The PDK used here is ASAP7 with modified .lib files: the timing, capacitance and power values were changed, while the .lef, .gds and wire RC files are unchanged. All results below are for the modified .lib, and differ from what the original PDK gives.

### src/rtl/branch_pkg.sv
// Shared branch-unit definitions: compare-mode encodings and 2-bit counter constants.
package branch_pkg;

   typedef enum logic [2:0] {
      BR_BEQ  = 3'd0,
      BR_BNE  = 3'd1,
      BR_BLEZ = 3'd2,
      BR_BGTZ = 3'd3,
      BR_BLTZ = 3'd4,
      BR_BGEZ = 3'd5
   } br_op_e;

   localparam int unsigned        CTR_W     = 2;
   localparam logic [CTR_W-1:0]   CTR_RESET = 2'd1;
   localparam logic [CTR_W-1:0]   CTR_ALLOC = 2'd2;
   localparam logic [CTR_W-1:0]   CTR_MAX   = 2'd3;

endpackage

### src/rtl/branch_predict_unit_if.sv
// Fetch-lookup, execute-resolve and redirect signals of the branch unit.
interface branch_predict_unit_if #(
   parameter int unsigned ADDR_W = 32
);
   logic [ADDR_W-1:0] fetch_pc;
   logic              pred_taken;
   logic [ADDR_W-1:0] pred_target;
   logic              resolve_valid;
   logic [2:0]        resolve_op;
   logic [31:0]       rs_val;
   logic [31:0]       rt_val;
   logic [ADDR_W-1:0] resolve_pc;
   logic [ADDR_W-1:0] branch_pc;
   logic [ADDR_W-1:0] pc_add_4;
   logic              ex_pred_taken;
   logic [ADDR_W-1:0] ex_pred_target;
   logic              redirect_valid;
   logic [ADDR_W-1:0] redirect_pc;

   modport master (
      output fetch_pc, resolve_valid, resolve_op, rs_val, rt_val, resolve_pc,
             branch_pc, pc_add_4, ex_pred_taken, ex_pred_target,
      input  pred_taken, pred_target, redirect_valid, redirect_pc
   );

   modport slave (
      input  fetch_pc, resolve_valid, resolve_op, rs_val, rt_val, resolve_pc,
             branch_pc, pc_add_4, ex_pred_taken, ex_pred_target,
      output pred_taken, pred_target, redirect_valid, redirect_pc
   );
endinterface

### src/rtl/branch_cond_eval.sv
// Combinational branch condition: compare mode and operands to taken/not-taken.
module branch_cond_eval
   import branch_pkg::*;
(
   input  logic [2:0]  i_op,
   input  logic [31:0] i_rs,
   input  logic [31:0] i_rt,
   output logic        o_taken
);
   logic w_rs_neg;
   logic w_rs_zero;

   assign w_rs_neg  = i_rs[31];
   assign w_rs_zero = (i_rs == 32'd0);

   always_comb begin
      o_taken = 1'b0;
      case (i_op)
         BR_BEQ:  o_taken = (i_rs == i_rt);
         BR_BNE:  o_taken = (i_rs != i_rt);
         BR_BLEZ: o_taken = w_rs_neg || w_rs_zero;
         BR_BGTZ: o_taken = !w_rs_neg && !w_rs_zero;
         BR_BLTZ: o_taken = w_rs_neg;
         BR_BGEZ: o_taken = !w_rs_neg;
         default: o_taken = 1'b0;
      endcase
   end
endmodule

### src/rtl/branch_predict_unit.sv
// Branch resolution plus direct-mapped BTB with 2-bit counters and registered redirect.
// Optional BRANCH_STATS_EN adds saturating branch/mispredict counters.
module branch_predict_unit
   import branch_pkg::*;
#(
   parameter int unsigned ADDR_W = 32,
   parameter int unsigned DEPTH  = 16
) (
   input  logic                  i_clk,
   input  logic                  i_reset,
   branch_predict_unit_if.slave  bp_if
`ifdef BRANCH_STATS_EN
   ,
   output logic [31:0]           o_stat_branches,
   output logic [31:0]           o_stat_mispredicts
`endif
);
   localparam int unsigned IDX_W = $clog2(DEPTH);
   localparam int unsigned TAG_W = ADDR_W - IDX_W - 2;

   logic              r_valid  [DEPTH];
   logic [TAG_W-1:0]  r_tag    [DEPTH];
   logic [ADDR_W-1:0] r_target [DEPTH];
   logic [CTR_W-1:0]  r_ctr    [DEPTH];
   logic              r_redirect_valid;
   logic [ADDR_W-1:0] r_redirect_pc;

   logic [IDX_W-1:0]  w_fidx;
   logic [TAG_W-1:0]  w_ftag;
   logic              w_fhit;
   logic [IDX_W-1:0]  w_ridx;
   logic [TAG_W-1:0]  w_rtag;
   logic              w_rhit;
   logic              w_taken;
   logic              w_accept;
   logic              w_mispredict;
   logic              w_unused;

   assign w_unused = ^{bp_if.fetch_pc[1:0], bp_if.resolve_pc[1:0]};

   assign w_fidx = bp_if.fetch_pc[IDX_W+1:2];
   assign w_ftag = bp_if.fetch_pc[ADDR_W-1:IDX_W+2];
   assign w_fhit = r_valid[w_fidx] && (r_tag[w_fidx] == w_ftag);

   assign bp_if.pred_taken  = w_fhit && r_ctr[w_fidx][CTR_W-1];
   assign bp_if.pred_target = bp_if.pred_taken ? r_target[w_fidx] : '0;

   branch_cond_eval u_cond (
      .i_op    (bp_if.resolve_op),
      .i_rs    (bp_if.rs_val),
      .i_rt    (bp_if.rt_val),
      .o_taken (w_taken)
   );

   assign w_ridx = bp_if.resolve_pc[IDX_W+1:2];
   assign w_rtag = bp_if.resolve_pc[ADDR_W-1:IDX_W+2];
   assign w_rhit = r_valid[w_ridx] && (r_tag[w_ridx] == w_rtag);

   // A resolve during the redirect cycle is on the flushed wrong path.
   assign w_accept     = bp_if.resolve_valid && !r_redirect_valid;
   assign w_mispredict = (w_taken != bp_if.ex_pred_taken) ||
                         (w_taken && bp_if.ex_pred_taken &&
                          (bp_if.ex_pred_target != bp_if.branch_pc));

   always_ff @(posedge i_clk) begin
      if (i_reset) begin
         for (int unsigned i = 0; i < DEPTH; i++) begin
            r_valid[i]  <= 1'b0;
            r_tag[i]    <= '0;
            r_target[i] <= '0;
            r_ctr[i]    <= CTR_RESET;
         end
         r_redirect_valid <= 1'b0;
         r_redirect_pc    <= '0;
      end else begin
         r_redirect_valid <= w_accept && w_mispredict;
         if (w_accept && w_mispredict) begin
            r_redirect_pc <= w_taken ? bp_if.branch_pc : bp_if.pc_add_4;
         end
         if (w_accept) begin
            if (w_rhit) begin
               if (w_taken) begin
                  r_target[w_ridx] <= bp_if.branch_pc;
                  if (r_ctr[w_ridx] != CTR_MAX) begin
                     r_ctr[w_ridx] <= r_ctr[w_ridx] + CTR_W'(1);
                  end
               end else if (r_ctr[w_ridx] != '0) begin
                  r_ctr[w_ridx] <= r_ctr[w_ridx] - CTR_W'(1);
               end
            end else if (w_taken) begin
               r_valid[w_ridx]  <= 1'b1;
               r_tag[w_ridx]    <= w_rtag;
               r_target[w_ridx] <= bp_if.branch_pc;
               r_ctr[w_ridx]    <= CTR_ALLOC;
            end
         end
      end
   end

   assign bp_if.redirect_valid = r_redirect_valid;
   assign bp_if.redirect_pc    = r_redirect_pc;

`ifdef BRANCH_STATS_EN
   logic [31:0] r_stat_branches;
   logic [31:0] r_stat_mispredicts;

   always_ff @(posedge i_clk) begin
      if (i_reset) begin
         r_stat_branches    <= '0;
         r_stat_mispredicts <= '0;
      end else begin
         if (w_accept && (r_stat_branches != '1)) begin
            r_stat_branches <= r_stat_branches + 32'd1;
         end
         if (w_accept && w_mispredict && (r_stat_mispredicts != '1)) begin
            r_stat_mispredicts <= r_stat_mispredicts + 32'd1;
         end
      end
   end

   assign o_stat_branches    = r_stat_branches;
   assign o_stat_mispredicts = r_stat_mispredicts;
`endif
endmodule

### src/flat_wrapper.sv
// flat-port wrapper written by rule: the top's interface ports become plain ports
module branch_predict_unit_flat import branch_pkg::*;
#(
   parameter int unsigned ADDR_W = 32,
   parameter int unsigned DEPTH  = 16
)
  (i_clk, i_reset, bp_if_fetch_pc, bp_if_resolve_valid, bp_if_resolve_op, bp_if_rs_val, bp_if_rt_val, bp_if_resolve_pc, bp_if_branch_pc, bp_if_pc_add_4, bp_if_ex_pred_taken, bp_if_ex_pred_target, bp_if_pred_taken, bp_if_pred_target, bp_if_redirect_valid, bp_if_redirect_pc);
  branch_predict_unit_if #(.ADDR_W(ADDR_W)) bp_if_i ();
  input  logic i_clk;
  input  logic i_reset;
  input wire logic [$bits(bp_if_i.fetch_pc)-1:0] bp_if_fetch_pc;
  input wire logic [$bits(bp_if_i.resolve_valid)-1:0] bp_if_resolve_valid;
  input wire logic [$bits(bp_if_i.resolve_op)-1:0] bp_if_resolve_op;
  input wire logic [$bits(bp_if_i.rs_val)-1:0] bp_if_rs_val;
  input wire logic [$bits(bp_if_i.rt_val)-1:0] bp_if_rt_val;
  input wire logic [$bits(bp_if_i.resolve_pc)-1:0] bp_if_resolve_pc;
  input wire logic [$bits(bp_if_i.branch_pc)-1:0] bp_if_branch_pc;
  input wire logic [$bits(bp_if_i.pc_add_4)-1:0] bp_if_pc_add_4;
  input wire logic [$bits(bp_if_i.ex_pred_taken)-1:0] bp_if_ex_pred_taken;
  input wire logic [$bits(bp_if_i.ex_pred_target)-1:0] bp_if_ex_pred_target;
  output wire logic [$bits(bp_if_i.pred_taken)-1:0] bp_if_pred_taken;
  output wire logic [$bits(bp_if_i.pred_target)-1:0] bp_if_pred_target;
  output wire logic [$bits(bp_if_i.redirect_valid)-1:0] bp_if_redirect_valid;
  output wire logic [$bits(bp_if_i.redirect_pc)-1:0] bp_if_redirect_pc;
  assign bp_if_i.fetch_pc = bp_if_fetch_pc;
  assign bp_if_i.resolve_valid = bp_if_resolve_valid;
  assign bp_if_i.resolve_op = bp_if_resolve_op;
  assign bp_if_i.rs_val = bp_if_rs_val;
  assign bp_if_i.rt_val = bp_if_rt_val;
  assign bp_if_i.resolve_pc = bp_if_resolve_pc;
  assign bp_if_i.branch_pc = bp_if_branch_pc;
  assign bp_if_i.pc_add_4 = bp_if_pc_add_4;
  assign bp_if_i.ex_pred_taken = bp_if_ex_pred_taken;
  assign bp_if_i.ex_pred_target = bp_if_ex_pred_target;
  assign bp_if_pred_taken = bp_if_i.pred_taken;
  assign bp_if_pred_target = bp_if_i.pred_target;
  assign bp_if_redirect_valid = bp_if_i.redirect_valid;
  assign bp_if_redirect_pc = bp_if_i.redirect_pc;
  branch_predict_unit #(.ADDR_W(ADDR_W), .DEPTH(DEPTH)) u_core (.i_clk(i_clk), .i_reset(i_reset), .bp_if(bp_if_i));
endmodule
### config.mk
export PLATFORM = asap7
export DESIGN_NAME = branch_predict_unit_flat
export DESIGN_NICKNAME = d
export VERILOG_FILES = /design/src/rtl/branch_pkg.sv /design/src/rtl/branch_predict_unit_if.sv /design/src/rtl/branch_cond_eval.sv /design/src/rtl/branch_predict_unit.sv /design/src/flat_wrapper.sv
export SDC_FILE = /design/constraint.sdc
export NUM_CORES = 2
export LEC_CHECK = 0
export ABC_AREA = 0
export BUFFER_PORTS_ARGS = -buffer_cell BUFx4_ASAP7_75t_R
export CORE_MARGIN = 2
export CORE_UTILIZATION = 44
export CORNER = TC
export CTS_CLUSTER_DIAMETER = 30
export DETAILED_ROUTE_END_ITERATION = 10
export HOLD_SLACK_MARGIN = 12.0
export PLACE_DENSITY = 0.73
export SLEW_MARGIN = 20
export SYNTH_ARGS = -nofsm -noshare
export SYNTH_HDL_FRONTEND = slang
export SYNTH_SLANG_ARGS = --single-unit
export TC_NLDM_LIB_FILES = /design/modified/asap7sc7p5t_AO_RVT_TT_nldm_211120.lib /design/modified/asap7sc7p5t_INVBUF_RVT_TT_nldm_220122.lib /design/modified/asap7sc7p5t_OA_RVT_TT_nldm_211120.lib /design/modified/asap7sc7p5t_SIMPLE_RVT_TT_nldm_211120.lib /design/modified/asap7sc7p5t_SEQ_RVT_TT_nldm_220123.lib
### constraint.sdc
# times in ps, capacitances in fF
create_clock -name i_clk -period 610 [get_ports i_clk]
set_input_delay 0 -clock i_clk [delete_from_list [all_inputs] [get_ports i_clk]]
set_output_delay 0 -clock i_clk [all_outputs]
set_load 3 [all_outputs]
### asap7_excerpts/config.mk
# From asap7/config.mk (excerpt)
# A value set with ?= is a default, which the design's own settings replace.
export DONT_USE_CELLS          = *x1p*_ASAP7* *xp*_ASAP7*
export DONT_USE_CELLS          += SDF* ICG*
export PLACE_DENSITY ?= 0.60
export MIN_ROUTING_LAYER       ?= M2
export MIN_CLK_ROUTING_LAYER   ?= M4
export MAX_ROUTING_LAYER       ?= M7
### asap7_excerpts/tech.lef
# From asap7/lef/asap7_tech_1x_201209.lef (excerpt)
LAYER M2
  TYPE ROUTING ;
  DIRECTION HORIZONTAL ;
  WIDTH 0.018 ;
  PITCH 0.045 0.036 ;
END M2
LAYER M3
  TYPE ROUTING ;
  DIRECTION VERTICAL ;
  PITCH 0.036 ;
  WIDTH 0.018 ;
END M3
LAYER M4
  TYPE ROUTING ;
  DIRECTION HORIZONTAL ;
  PITCH 0.048 ;
  WIDTH 0.024 ;
END M4
LAYER M5
  TYPE ROUTING ;
  DIRECTION VERTICAL ;
  PITCH 0.048 ;
  WIDTH 0.024 ;
END M5
LAYER M6
  TYPE ROUTING ;
  DIRECTION HORIZONTAL ;
  PITCH 0.064 ;
  WIDTH 0.032 ;
END M6
LAYER M7
  TYPE ROUTING ;
  DIRECTION VERTICAL ;
  PITCH 0.064 ;
  WIDTH 0.032 ;
  TYPE ROUTING ;
  DIRECTION VERTICAL ;
END M7
# From asap7/lef/asap7sc7p5t_28_R_1x_220121a.lef (excerpt)
SITE asap7sc7p5t
  CLASS CORE ;
  SIZE 0.054 BY 0.270 ;
END asap7sc7p5t
### asap7_excerpts/setRC.tcl
# From asap7/setRC.tcl (excerpt)
# kohm/um and fF/um, for estimates until the routed wires are extracted.
set_layer_rc -layer M2 -resistance 4.62311E-02 -capacitance 1.84542E-01
set_layer_rc -layer M3 -resistance 3.63251E-02 -capacitance 1.53955E-01
set_layer_rc -layer M4 -resistance 2.03083E-02 -capacitance 1.89434E-01
set_layer_rc -layer M5 -resistance 1.93005E-02 -capacitance 1.71593E-01
set_layer_rc -layer M6 -resistance 1.18619E-02 -capacitance 1.76146E-01
set_layer_rc -layer M7 -resistance 1.25311E-02 -capacitance 1.47030E-01
set_wire_rc -signal -resistance 3.23151E-02 -capacitance 1.73323E-01
set_wire_rc -clock -resistance 5.13971E-02 -capacitance 1.44549E-01
### asap7_excerpts/modified/cells.lib
/* Modified .lib (not the original ASAP7 values) */
/* An excerpt, not the whole library; the values are the modified ones that the flow read. It holds,
   for a selection of cell families, the type with the most total area after synthesis. It also
   covers part of the worst setup path after layout. Delay tables are given for some arcs of that
   path, cut to the rows and columns near its slews and loads. Of an arc's conditions, only those
   that set its delay on the path are kept. Further tables are examples, with their first few index
   points only. All files have the units and conditions of the first. Everything else is left out.
   */
/* /design/modified/asap7sc7p5t_AO_RVT_TT_nldm_211120.lib (modified) */
library (asap7sc7p5t_AO_RVT_TT_nldm_211120) {
  delay_model : table_lookup;
  capacitive_load_unit (1,ff);
  leakage_power_unit : "1pW";
  time_unit : "1ps";
  voltage_unit : "1V";
  input_threshold_pct_fall : 50;
  input_threshold_pct_rise : 50;
  nom_voltage : 0.7;
  output_threshold_pct_fall : 50;
  output_threshold_pct_rise : 50;
  slew_lower_threshold_pct_fall : 10;
  slew_lower_threshold_pct_rise : 10;
  slew_upper_threshold_pct_fall : 90;
  slew_upper_threshold_pct_rise : 90;
  lu_table_template (delay_template_7x7_x1) {
    variable_1 : input_net_transition;
    variable_2 : total_output_net_capacitance;
  }
  power_lut_template (power_template_7x7_x1) {
    variable_1 : input_transition_time;
    variable_2 : total_output_net_capacitance;
  }
  cell (AO21x1_ASAP7_75t_R) {
    area : 0.08748;
    leakage_power () {
      value : 81.2931;
    }
    pin (Y) {
      direction : output;
      function : "(A1 * A2) + (B)";
      timing () {
        related_pin : "B";
        timing_sense : positive_unate;
        timing_type : combinational;
        when : "(!A1 * A2)";
        cell_fall (delay_template_7x7_x1) {
          index_1 ("5, 10, 20");
          index_2 ("0.72, 1.44");
          values ( \
            "20.3938, 23.384", \
            "21.6172, 24.6077", \
            "24.1251, 27.0956" \
          );
        }
      }
      internal_power () {
        related_pin : "B";
        when : "(!A1 * !A2)";
        rise_power (power_template_7x7_x1) {
          index_1 ("5, 10, 20");
          index_2 ("0.72, 1.44");
          values ( \
            "0.0727718, 0.0756907", \
            "0.0697766, 0.0725306", \
            "0.0668419, 0.069163" \
          );
        }
      }
    }
    pin (A1) {
      direction : input;
      capacitance : 0.472621;
    }
    pin (A2) {
      direction : input;
      capacitance : 0.484517;
    }
    pin (B) {
      direction : input;
      capacitance : 0.485126;
    }
  }
}
/* /design/modified/asap7sc7p5t_INVBUF_RVT_TT_nldm_220122.lib (modified) */
library (asap7sc7p5t_INVBUF_RVT_TT_nldm_211120) {
  lu_table_template (delay_template_7x7_x1) {
    variable_1 : input_net_transition;
    variable_2 : total_output_net_capacitance;
  }
  cell (BUFx12f_ASAP7_75t_R) {
    area : 0.26244;
    pin (Y) {
      direction : output;
      function : "A";
      timing () {
        related_pin : "A";
        timing_sense : positive_unate;
        timing_type : combinational;
        cell_rise (delay_template_7x7_x1) {
          index_1 ("40, 80");
          index_2 ("5.76, 11.52, 23.04");
          values ( \
            "31.3275, 34.628, 40.3728", \
            "39.6911, 43.1292, 48.9174" \
          );
        }
      }
    }
    pin (A) {
      direction : input;
      capacitance : 2.20231;
    }
  }
  cell (BUFx2_ASAP7_75t_R) {
    area : 0.0729;
    leakage_power () {
      value : 186.904;
    }
    pin (Y) {
      direction : output;
      function : "A";
    }
    pin (A) {
      direction : input;
      capacitance : 0.502222;
    }
  }
  cell (INVx1_ASAP7_75t_R) {
    area : 0.04374;
    leakage_power () {
      value : 54.2283;
    }
    pin (Y) {
      direction : output;
      function : "!A";
      timing () {
        related_pin : "A";
        timing_sense : negative_unate;
        timing_type : combinational;
        cell_fall (delay_template_7x7_x1) {
          index_1 ("10, 20, 40");
          index_2 ("0.72, 1.44, 2.88");
          values ( \
            "7.94441, 10.4644, 15.2819", \
            "10.4093, 13.7755, 18.9538", \
            "13.6671, 18.3573, 25.3207" \
          );
        }
      }
    }
    pin (A) {
      direction : input;
      capacitance : 0.595131;
    }
  }
}
/* /design/modified/asap7sc7p5t_OA_RVT_TT_nldm_211120.lib (modified) */
library (asap7sc7p5t_OA_RVT_TT_nldm_211120) {
  lu_table_template (delay_template_7x7_x1) {
    variable_1 : input_net_transition;
    variable_2 : total_output_net_capacitance;
  }
  power_lut_template (power_template_7x7_x1) {
    variable_1 : input_transition_time;
    variable_2 : total_output_net_capacitance;
  }
  cell (OA211x2_ASAP7_75t_R) {
    area : 0.11664;
    leakage_power () {
      value : 155.277;
    }
    pin (Y) {
      direction : output;
      function : "(A1 * B * C) + (A2 * B * C)";
      timing () {
        related_pin : "B";
        timing_sense : positive_unate;
        timing_type : combinational;
        when : "(A1 * A2 * C)";
        cell_fall (delay_template_7x7_x1) {
          index_1 ("20, 40");
          index_2 ("1.44, 2.88, 5.76");
          values ( \
            "51.3738, 56.5235, 64.7584", \
            "61.0916, 66.1732, 74.4732" \
          );
        }
      }
      internal_power () {
        related_pin : "C";
        when : "(!A1 * A2 * B)";
        rise_power (power_template_7x7_x1) {
          index_1 ("5, 10");
          index_2 ("1.44, 2.88, 5.76");
          values ( \
            "0.142312, 0.146986, 0.152959", \
            "0.140821, 0.145601, 0.151984" \
          );
        }
      }
    }
    pin (A1) {
      direction : input;
      capacitance : 0.385593;
    }
    pin (A2) {
      direction : input;
      capacitance : 0.408357;
    }
    pin (B) {
      direction : input;
      capacitance : 0.311111;
    }
    pin (C) {
      direction : input;
      capacitance : 0.319519;
    }
  }
}
/* /design/modified/asap7sc7p5t_SIMPLE_RVT_TT_nldm_211120.lib (modified) */
library (asap7sc7p5t_SIMPLE_RVT_TT_nldm_211120) {
  lu_table_template (delay_template_7x7_x1) {
    variable_1 : input_net_transition;
    variable_2 : total_output_net_capacitance;
  }
  cell (AND2x2_ASAP7_75t_R) {
    area : 0.08748;
    leakage_power () {
      value : 112.34;
    }
    pin (Y) {
      direction : output;
      function : "(A * B)";
      timing () {
        related_pin : "A";
        timing_sense : positive_unate;
        timing_type : combinational;
        cell_rise (delay_template_7x7_x1) {
          index_1 ("5, 10");
          index_2 ("1.44, 2.88, 5.76");
          values ( \
            "18.8367, 22.3102, 28.3451", \
            "20.0109, 23.4739, 29.532" \
          );
        }
      }
    }
    pin (A) {
      direction : input;
      capacitance : 0.405994;
    }
    pin (B) {
      direction : input;
      capacitance : 0.44211;
    }
  }
  cell (NAND2x1_ASAP7_75t_R) {
    area : 0.08748;
    leakage_power () {
      value : 81.1996;
    }
    pin (Y) {
      direction : output;
      function : "(!A) + (!B)";
      timing () {
        related_pin : "A";
        timing_sense : negative_unate;
        timing_type : combinational;
        cell_rise (delay_template_7x7_x1) {
          index_1 ("5, 10, 20");
          index_2 ("0.72, 1.44, 2.88");
          values ( \
            "10.9997, 14.1418, 20.2702", \
            "12.818, 16.0632, 22.1712", \
            "16.6957, 19.8798, 26.0634" \
          );
        }
      }
    }
    pin (A) {
      direction : input;
      capacitance : 0.92087;
    }
    pin (B) {
      direction : input;
      capacitance : 0.921008;
    }
  }
  cell (NOR2x1_ASAP7_75t_R) {
    area : 0.08748;
    leakage_power () {
      value : 96.0135;
    }
    pin (Y) {
      direction : output;
      function : "(!A * !B)";
    }
    pin (A) {
      direction : input;
      capacitance : 0.811102;
    }
    pin (B) {
      direction : input;
      capacitance : 0.823916;
    }
  }
  cell (NOR3x2_ASAP7_75t_R) {
    area : 0.2916;
    pin (Y) {
      direction : output;
      function : "(!A * !B * !C)";
      timing () {
        related_pin : "B";
        timing_sense : negative_unate;
        timing_type : combinational;
        cell_rise (delay_template_7x7_x1) {
          index_1 ("10, 20, 40");
          index_2 ("11.52, 23.04, 46.08");
          values ( \
            "24.2451, 40.8805, 74.1001", \
            "26.205, 42.8656, 76.1054", \
            "29.9503, 46.6225, 79.7605" \
          );
        }
      }
    }
    pin (A) {
      direction : input;
      capacitance : 2.15691;
    }
    pin (B) {
      direction : input;
      capacitance : 2.10935;
    }
    pin (C) {
      direction : input;
      capacitance : 1.94585;
    }
  }
  cell (OR3x1_ASAP7_75t_R) {
    area : 0.08748;
    leakage_power () {
      value : 134.35;
    }
    pin (Y) {
      direction : output;
      function : "(A) + (B) + (C)";
      timing () {
        related_pin : "C";
        timing_sense : positive_unate;
        timing_type : combinational;
        cell_fall (delay_template_7x7_x1) {
          index_1 ("10, 20");
          index_2 ("1.44, 2.88");
          values ( \
            "35.9379, 42.4831", \
            "38.2297, 44.7479" \
          );
        }
      }
    }
    pin (A) {
      direction : input;
      capacitance : 0.479122;
    }
    pin (B) {
      direction : input;
      capacitance : 0.44798;
    }
    pin (C) {
      direction : input;
      capacitance : 0.448212;
    }
  }
  cell (XOR2x2_ASAP7_75t_R) {
    area : 0.16038;
    leakage_power () {
      value : 227.33;
    }
    pin (Y) {
      direction : output;
      function : "(A * !B) + (!A * B)";
      timing () {
        related_pin : "A";
        timing_sense : positive_unate;
        timing_type : combinational;
        when : "!B";
        cell_rise (delay_template_7x7_x1) {
          index_1 ("5, 10, 20");
          index_2 ("1.44, 2.88, 5.76");
          values ( \
            "20.3816, 23.8383, 29.7624", \
            "21.449, 24.9032, 30.8273", \
            "23.428, 26.8662, 32.7696" \
          );
        }
      }
    }
    pin (A) {
      direction : input;
      capacitance : 0.948462;
    }
    pin (B) {
      direction : input;
      capacitance : 1.00119;
    }
  }
}
/* /design/modified/asap7sc7p5t_SEQ_RVT_TT_nldm_220123.lib (modified) */
library (asap7sc7p5t_SEQ_RVT_TT_nldm_220123) {
  lu_table_template (delay_template_7x7) {
    variable_1 : input_net_transition;
    variable_2 : total_output_net_capacitance;
  }
  power_lut_template (passive_power_template_7x1) {
    variable_1 : input_transition_time;
  }
  cell (DFFHQNx1_ASAP7_75t_R) {
    area : 0.2916;
    leakage_power () {
      value : 149.329;
    }
    pin (QN) {
      direction : output;
      function : "IQN";
      timing () {
        related_pin : "CLK";
        timing_sense : non_unate;
        timing_type : rising_edge;
        cell_rise (delay_template_7x7) {
          index_1 ("20, 40");
          index_2 ("1.44, 2.88");
          values ( \
            "42.562, 48.5149", \
            "46.6143, 52.5715" \
          );
        }
      }
    }
    pin (CLK) {
      direction : input;
      capacitance : 0.488978;
      internal_power () {
        when : "(!D * !QN)";
        fall_power (passive_power_template_7x1) {
          index_1 ("5, 10");
          values ( \
            "0.407424, 0.404988" \
          );
        }
      }
    }
    pin (D) {
      direction : input;
      capacitance : 0.575587;
    }
    ff (IQN,IQNN) {
      clocked_on : "CLK";
      next_state : "!D";
    }
  }
}
# results with the modified .lib
== Yosys cells after proc, flatten, opt, wreduce, memory -nomap -nowiden ==
Memory sizes are Yosys's and may differ from the RTL's.
Cells that the tools add are included.

* $add $sub $neg: 2
* Eq/ne operators: 12
* Multiplexer cells: 41
* Bitwise operators: 3
* Reduce and logical (&&, ||, !) cells: 20

{| class="wikitable"
|+ Operators by type and width
! cell !! count
|-
| $mux 32 || 4
|-
| $ne 32x32->1 || 2
|-
| $eq 26x26->1 || 2
|-
| $eq 32x32->1 || 1
|-
| $logic_not 32->1 || 1
|-
| $reduce_or 32->1 || 1
|-
| $mux 1 || 28
|-
| $mux 26 || 1
|-
| $reduce_or 26->1 || 1
|-
| $mux 4 || 4
|-
| $logic_and 1x1->1 || 8
|-
| $eq 3x2->1 const B || 2
|-
| $eq 3x3->1 const B || 2
|-
| $mux 2 || 3
|-
| $pmux 1 s6 || 1
|-
| $eq 3x1->1 const B || 1
|-
| $logic_not 1->1 || 3
|-
| $logic_not 3->1 || 1
|-
| $or 1x1->1 || 3
|-
| $add 2x1->2 const B || 1
|-
| $logic_or 1x1->1 || 2
|-
| $ne 2x2->1 const B || 1
|-
| $reduce_bool 2->1 || 1
|-
| $reduce_or 2->1 || 1
|-
| 3 further kinds || 3
|}

* Register bits: 33
* Bits in writable memories: 976
* Input bits: 231
* Output and inout bits: 66
* Logic and storage cells: 84
* Memories: 4

{| class="wikitable"
|+ Memories
! name !! depth !! width !! rd ports !! clocked after memory_dff !! wr ports !! line !! text
|-
| u_core.r_target || 16 || 32 || 1 || 0 || 16 || branch_predict_unit.sv:23 || <nowiki>logic [ADDR_W-1:0] r_target [DEPTH];</nowiki>
|-
| u_core.r_tag || 16 || 26 || 2 || 0 || 16 || branch_predict_unit.sv:22 || <nowiki>logic [TAG_W-1:0] r_tag [DEPTH];</nowiki>
|-
| u_core.r_ctr || 16 || 2 || 2 || 0 || 16 || branch_predict_unit.sv:24 || <nowiki>logic [CTR_W-1:0] r_ctr [DEPTH];</nowiki>
|-
| u_core.r_valid || 16 || 1 || 2 || 0 || 16 || branch_predict_unit.sv:21 || <nowiki>logic r_valid [DEPTH];</nowiki>
|}

== Longest topological paths before layout ==
* Depth in word-level cells: 13
* Depth in mapped cells: 16
* Depth with buffers taken out: 11

== Hierarchy ==
A second synthesis with hierarchy kept.

* Cell total of the unflattened synthesis: 6983
* Area total of the unflattened synthesis: 865.206 µm²

{| class="wikitable"
|+ By module, submodules not included
! module !! times used !! cells each !! area an instance (µm²) !! sequential area each (µm²)
|-
| branch_predict_unit || 1 || 6919 || 856.881 || 294.224
|-
| branch_cond_eval || 1 || 64 || 8.325 || 0.000
|}

== Worst setup path after synthesis ==
OpenSTA, ideal clock, no wires.

* Path type: input port to flip-flop
* From: in bp_if_resolve_pc[3]
* To: mem u_core.r_ctr[3][1]
* Arrival: 519.1 ps
* Path slack: 75.7 ps
* Cell stages on the path: 14
* Path buffers: 5
* Path through: BUFx6f -> BUFx3 -> BUFx2 -> OA211x2 -> OA33x2 -> NAND2x1 -> XNOR2x2 -> OR5x1 -> OR5x1 -> BUFx3 -> OAI21x1 -> BUFx3 -> OR4x1 -> OA21x2

{| class="wikitable"
|+ RTL lines
! item !! line !! text
|-
| start: declaration || flat_wrapper.sv:16 || <nowiki>input wire logic [$bits(bp_if_i.resolve_pc)-1:0] bp_if_resolve_pc;</nowiki>
|-
| end: declaration || branch_predict_unit.sv:24 ||
|}

== Cells and area after synthesis, for the excerpt's cell types ==
{| class="wikitable"
|+ Instances and area
! cell type !! count !! area of all instances (µm²)
|-
| DFFHQNx1 || 1009 || 294.224
|-
| OA211x2 || 690 || 80.482
|-
| AO21x1 || 760 || 66.485
|-
| NAND2x1 || 662 || 57.912
|-
| BUFx2 || 757 || 55.185
|-
| NOR2x1 || 572 || 50.039
|-
| AND2x2 || 432 || 37.791
|-
| INVx1 || 623 || 27.250
|-
| OR3x1 || 213 || 18.633
|-
| XOR2x2 || 55 || 8.821
|-
| BUFx12f || 1 || 0.262
|-
| types not in the excerpt (33) || 1593 || 177.905
|-
| total || 7367 || 874.990
|}

== Slew, load and delay along the final worst setup path ==
Extracted parasitics: loads include the wires, and delays are computed at the effective capacitance, not at the whole load.

* Path type: flip-flop to output port
* Clock arrival at the launching flip-flop: 128.7 ps

{| class="wikitable"
|+ Arcs
! cell type !! arc !! transitions !! input wire delay (ps) !! input slew (ps) !! fanout !! load (fF) !! arc delay (ps) !! arrival at the output (ps)
|-
| DFFHQNx1 || CLK to QN || rise to rise || 0.0 || 29.5 || 2 || 1.69 || 45.5 || 174.1
|-
| INVx1 || A to Y || rise to fall || 0.2 || 20.4 || 2 || 1.06 || 12.0 || 186.4
|-
| OA211x2 || A1 to Y || fall to fall || 0.1 || 12.8 || 1 || 0.63 || 40.1 || 226.6
|-
| OR3x1 || C to Y || fall to fall || 0.0 || 17.2 || 1 || 1.52 || 37.9 || 264.5
|-
| OA211x2 || B to Y || fall to fall || 0.3 || 20.8 || 1 || 2.04 || 53.8 || 318.6
|-
| NOR2x2 || B to Y || fall to rise || 0.2 || 27.1 || 2 || 5.06 || 15.7 || 334.5
|-
| NOR2x1 || A to Y || rise to fall || 2.0 || 23.6 || 1 || 0.70 || 10.5 || 347.0
|-
| AO21x1 || B to Y || fall to fall || 0.1 || 9.8 || 1 || 0.63 || 21.2 || 368.2
|-
| OR4x1 || A to Y || fall to fall || 0.1 || 9.7 || 1 || 0.73 || 35.8 || 404.1
|-
| OR5x1 || A to Y || fall to fall || 0.1 || 15.2 || 1 || 2.35 || 52.4 || 456.6
|-
| NOR3x2 || B to Y || fall to rise || 0.3 || 31.6 || 6 || 18.39 || 33.2 || 490.1
|-
| BUFx12f || A to Y || rise to rise || 8.1 || 75.7 || 6 || 5.84 || 38.4 || 536.6
|-
| OA21x2 || B to Y || rise to rise || 2.0 || 16.0 || 1 || 7.70 || 46.4 || 585.0
|-
| BUFx6f || A to Y || rise to rise || 6.5 || 57.0 || 1 || 3.43 || 35.0 || 626.5
|}

* Arrival: 626.9 ps
* Data required time: 610.0 ps
* Path slack: -16.9 ps

# results with the modified .lib
==> results by group <==
Run status
  • Outcome: finished, violations left
  • Failing checks: setup timing

Floorplanning
  • Ports: 297
  • Die area: 0.00236 mm^2
  • Die X: 48.6 um
  • Site Rows: 164
  • Core area: 0.00197 mm^2
  • Die H: 48.6 um
  • Initial core utilization: 44.4%

Synthesis
  • Yosys warns: 1
  • Area share of and/or/nand/nor cells after synthesis: 21.7%
  • Cells after Synth: 7367
  • Adder-Cell Fraction of Synth Area: 0%
  • Ranking of synthesized cells by area: DFFHQNx1, OA211x2, AO21x1
  • Post-synthesis compound-gate area fraction: 33.3%
  • Ys flop type: DFFHQNx1
  • Largest family of logic cells by synthesized area: compound AO/OA/AOI/OAI gates
  • Syn_nets: 7598
  • Yosys top cell area share: 33.6%
  • Netlist Area Pre-Place: 875 um^2
  • XOR/XNOR Fraction of Synth Area: 1.65%
  • Cell variety after synth: 44
  • Area leader, netlist: DFFHQNx1
  • Post-Syn Area per Cell: 0.119 um^2
  • Async SR Flop Fraction: 0%
  • Sequential area share after synthesis: 33.6%
  • Register bit total from synthesis: 1009

Pwr
  • VDD IR-drop max: 2760 uV
  • Clk pwr share: 43.5%
  • PwrDens: 3750 mW/mm^2
  • Power, Total: 3.61 mW
  • Seq pwr share: 39.5%
  • Switching share of power: 32.3%
  • Leak: 933 nW
  • Psw: 1.17 mW
  • Internal Dissipation: 2.44 mW
  • Combinational fraction of design power: 17.1%

Cells and area
  • Post-route cell area: 962 um^2
  • Fin cells: 8118
  • Number of fill cells: 9332
  • ANT cells: 0
  • Share of layout cells above drive strength 1: 38.9%
  • P&R area growth vs syn: 9.97%
  • Most common cell after layout, fill and taps aside: DFFHQNx1
  • Fin util: 48.8%
  • Nets: 7888
  • Most frequent cells in the layout: DFFHQNx1, AO21x1, OA211x2

Global route
  • Total GRT Usage: 13.2%
  • First-pass GRT wire length: 38.9 mm
  • Congestion Overflow GR: 0
  • Largest net degree at the start of global routing: 147
  • Vias in the first global route: 62100

Worst setup path
  • Worst setup path class: register to primary output
  • Crit. End Element: primary output
  • End of the worst register-to-register path: u_core.r_ctr[6][1]
  • WP data arrival: 627 ps
  • R2R depth: 13
  • Type of origin of the critical path: register
  • Reg2reg start: u_core.r_tag[11][0]
  • Worst Path Required: 610 ps
  • CP max FO: 6
  • R2R setup slack: 6 ps

Placed design
  • Cells after DPL: 7615
  • Port Buffers: 292
  • Gpl congestion: 0.625
  • Pre-CTS WS: -5.44 ps
  • Placed inst area: 897 um^2
  • DP Wirelength: 17.3 mm

STA
  • Worst slew pin tran: 306 ps
  • Fin crit share: 103%
  • Setup WS post-layout: -16.9 ps
  • Min cycle time layout: 627 ps
  • RSZ-0062 raised after global routing: true
  • Fmax: 1600 MHz
  • Slew headroom: 4.42%
  • Final setup fails: 26
  • Clock Skews: 19.8 ps
  • Final-report hold violation count: 0
  • Final Hold Slack: 20.7 ps
  • Setup TNS Final: -223 ps
  • Final number of max-transition violations: 0

Detailed routing
  • Post-route antenna net violation count: 0
  • Wirelength, routed: 27.5 mm
  • First-pass detailed-route iteration total: 5
  • DRC violations left: 0
  • DR WL/cell: 3.38 um
  • Vias: 73300
  • DR vias/cell: 9.03
  • DR iter-0 viols: 2033

CTS
  • H-tree depth: 2
  • Clk pin slew, worst setup/hold paths: 29 ps
  • Clock sink count: 1009
  • TritonCTS Buffers: 59
  • CTS tree: done
  • CTS root buf: BUFx16f
  • Max Buffers Root-to-Sink: 3
  • Worst skew pair latency: 130 ps

Worst hold path
  • Hold Crit Class: input pin to register
  • Hold Path Depth: 5
  • WHS Endpoint: u_core.r_tag[6][17]
  • HP Start: bp_if_resolve_pc[23]

Flow run
  • MaxCap Viol Count: 0
repair_timing:
item	in CTS	in global routing
setup buffers	8	0
cloned	4	2
resized for setup	56	3
endpoints found under the setup margin	32	48
hold buffers	373	0
endpoints found under the hold margin	977	0
pin swaps	15	5
power groups by stage:
stage | clock network [mW] | logic (mW) | registers [mW]
finish | 1.57 | 0.616 | 1.43
global route | 1.62 | 0.634 | 1.43
CTS | 1.56 | 0.599 | 1.43
detailed placement | 0 | 0.562 | 1.48
global placement | 0 | 0.559 | 1.48
floorplan | 0 | 0.420 | 1.48
state kept, by name, summed over array words and instances (netlist names):
signal                       count
u_core.bp_if.redirect_pc        32
u_core.bp_if.redirect_valid      1
u_core.r_ctr                    32
u_core.r_tag                   416
u_core.r_target                512
u_core.r_valid                  16
final cells by class:
cell class,instances,area [um^2],share of cell area (%)
clock buffers,85,30.5,3.17
clock inverters,26,3.02,0.314
inverters,624,27.5,2.86
multi-input cells,4956,496,51.6
flip-flops and latches,1009,294,30.6
well taps,411,12.0,1.25
repair buffers,1007,98.6,10.2
cells by family (layout without fill, tap and decap cells):
family                    Yosys count  in the layout
AOI/OAI and AO/OA                2737           2739
xor gates and xnor gates           90             90
buffers and inverters            1404           1742
DFF                              1009           1009
and+or+nand+nor                  2127           2127
worst max-delay path, stage by stage, from the launching register on:
cell	delay, ps
DFFHQNx1	45
INVx1	12
OA211x2	40
OR3x1	38
OA211x2	54
NOR2x2	16
NOR2x1	10
AO21x1	21
OR4x1	36
OR5x1	52
NOR3x2	33
BUFx12f	38
OA21x2	46
BUFx6f	35
Yosys cell counts, types with 2 or more instances:
cell      count
OR5x1        18
AOI211x1      9
DFFHQNx1   1009
BUFx3        18
AOI21x1      30
OA211x2     690
AO22x1       15
AO21x1      760
NOR3x1        6
INVx1       623
AO32x1      280
AND3x1       81
NOR2x1      572
NAND2x2      10
OA22x2        3
AO221x1      19
OR3x1       213
AO211x2       2
AOI22x1       9
AND4x1       23
OA33x2        8
OA21x2      599
OR4x1        75
XNOR2x2      34
OAI21x1     289
NAND2x1     662
OR2x2        22
NAND3x1       2
AND2x2      432
BUFx2       757
AND5x1       10
BUFx6f        3
OAI22x1      15
XOR2x2       55
OA31x2        5
how the worst max path moves through the flow:
stage / startpoint / end / slack [ps] / depth (start not counted)
global placement: bp_if_resolve_pc[2] / u_core.r_ctr[15][1] / -2 / 14
global route: u_core.r_tag[11][0] / bp_if_pred_target[29] / -31 / 12
detailed placement: bp_if_resolve_pc[2] / u_core.r_ctr[10][1] / -5 / 14
floorplan: bp_if_resolve_pc[3] / u_core.r_ctr[3][1] / 76 / 14
finish: u_core.r_tag[2][25] / bp_if_pred_target[24] / -17 / 13
CTS: u_core.r_tag[11][0] / bp_if_pred_target[29] / -19 / 12
per-layer routing:
| layer | wire length [um] | track usage [%] | share of wire, % | vias to the layer above |
|---|---|---|---|---|
| M7 | 3 | 0 | 0.011 | - |
| M6 | 6 | 0 | 0.022 | 3 |
| M5 | 747 | 2.21 | 2.7 | 7 |
| M4 | 4980 | 5.33 | 18 | 572 |
| M3 | 13100 | 26.9 | 48 | 7025 |
| M2 | 8630 | 29.7 | 31 | 39700 |
| M1 | - | - | - | 26000 |
(Power assumes the default switching activity.)
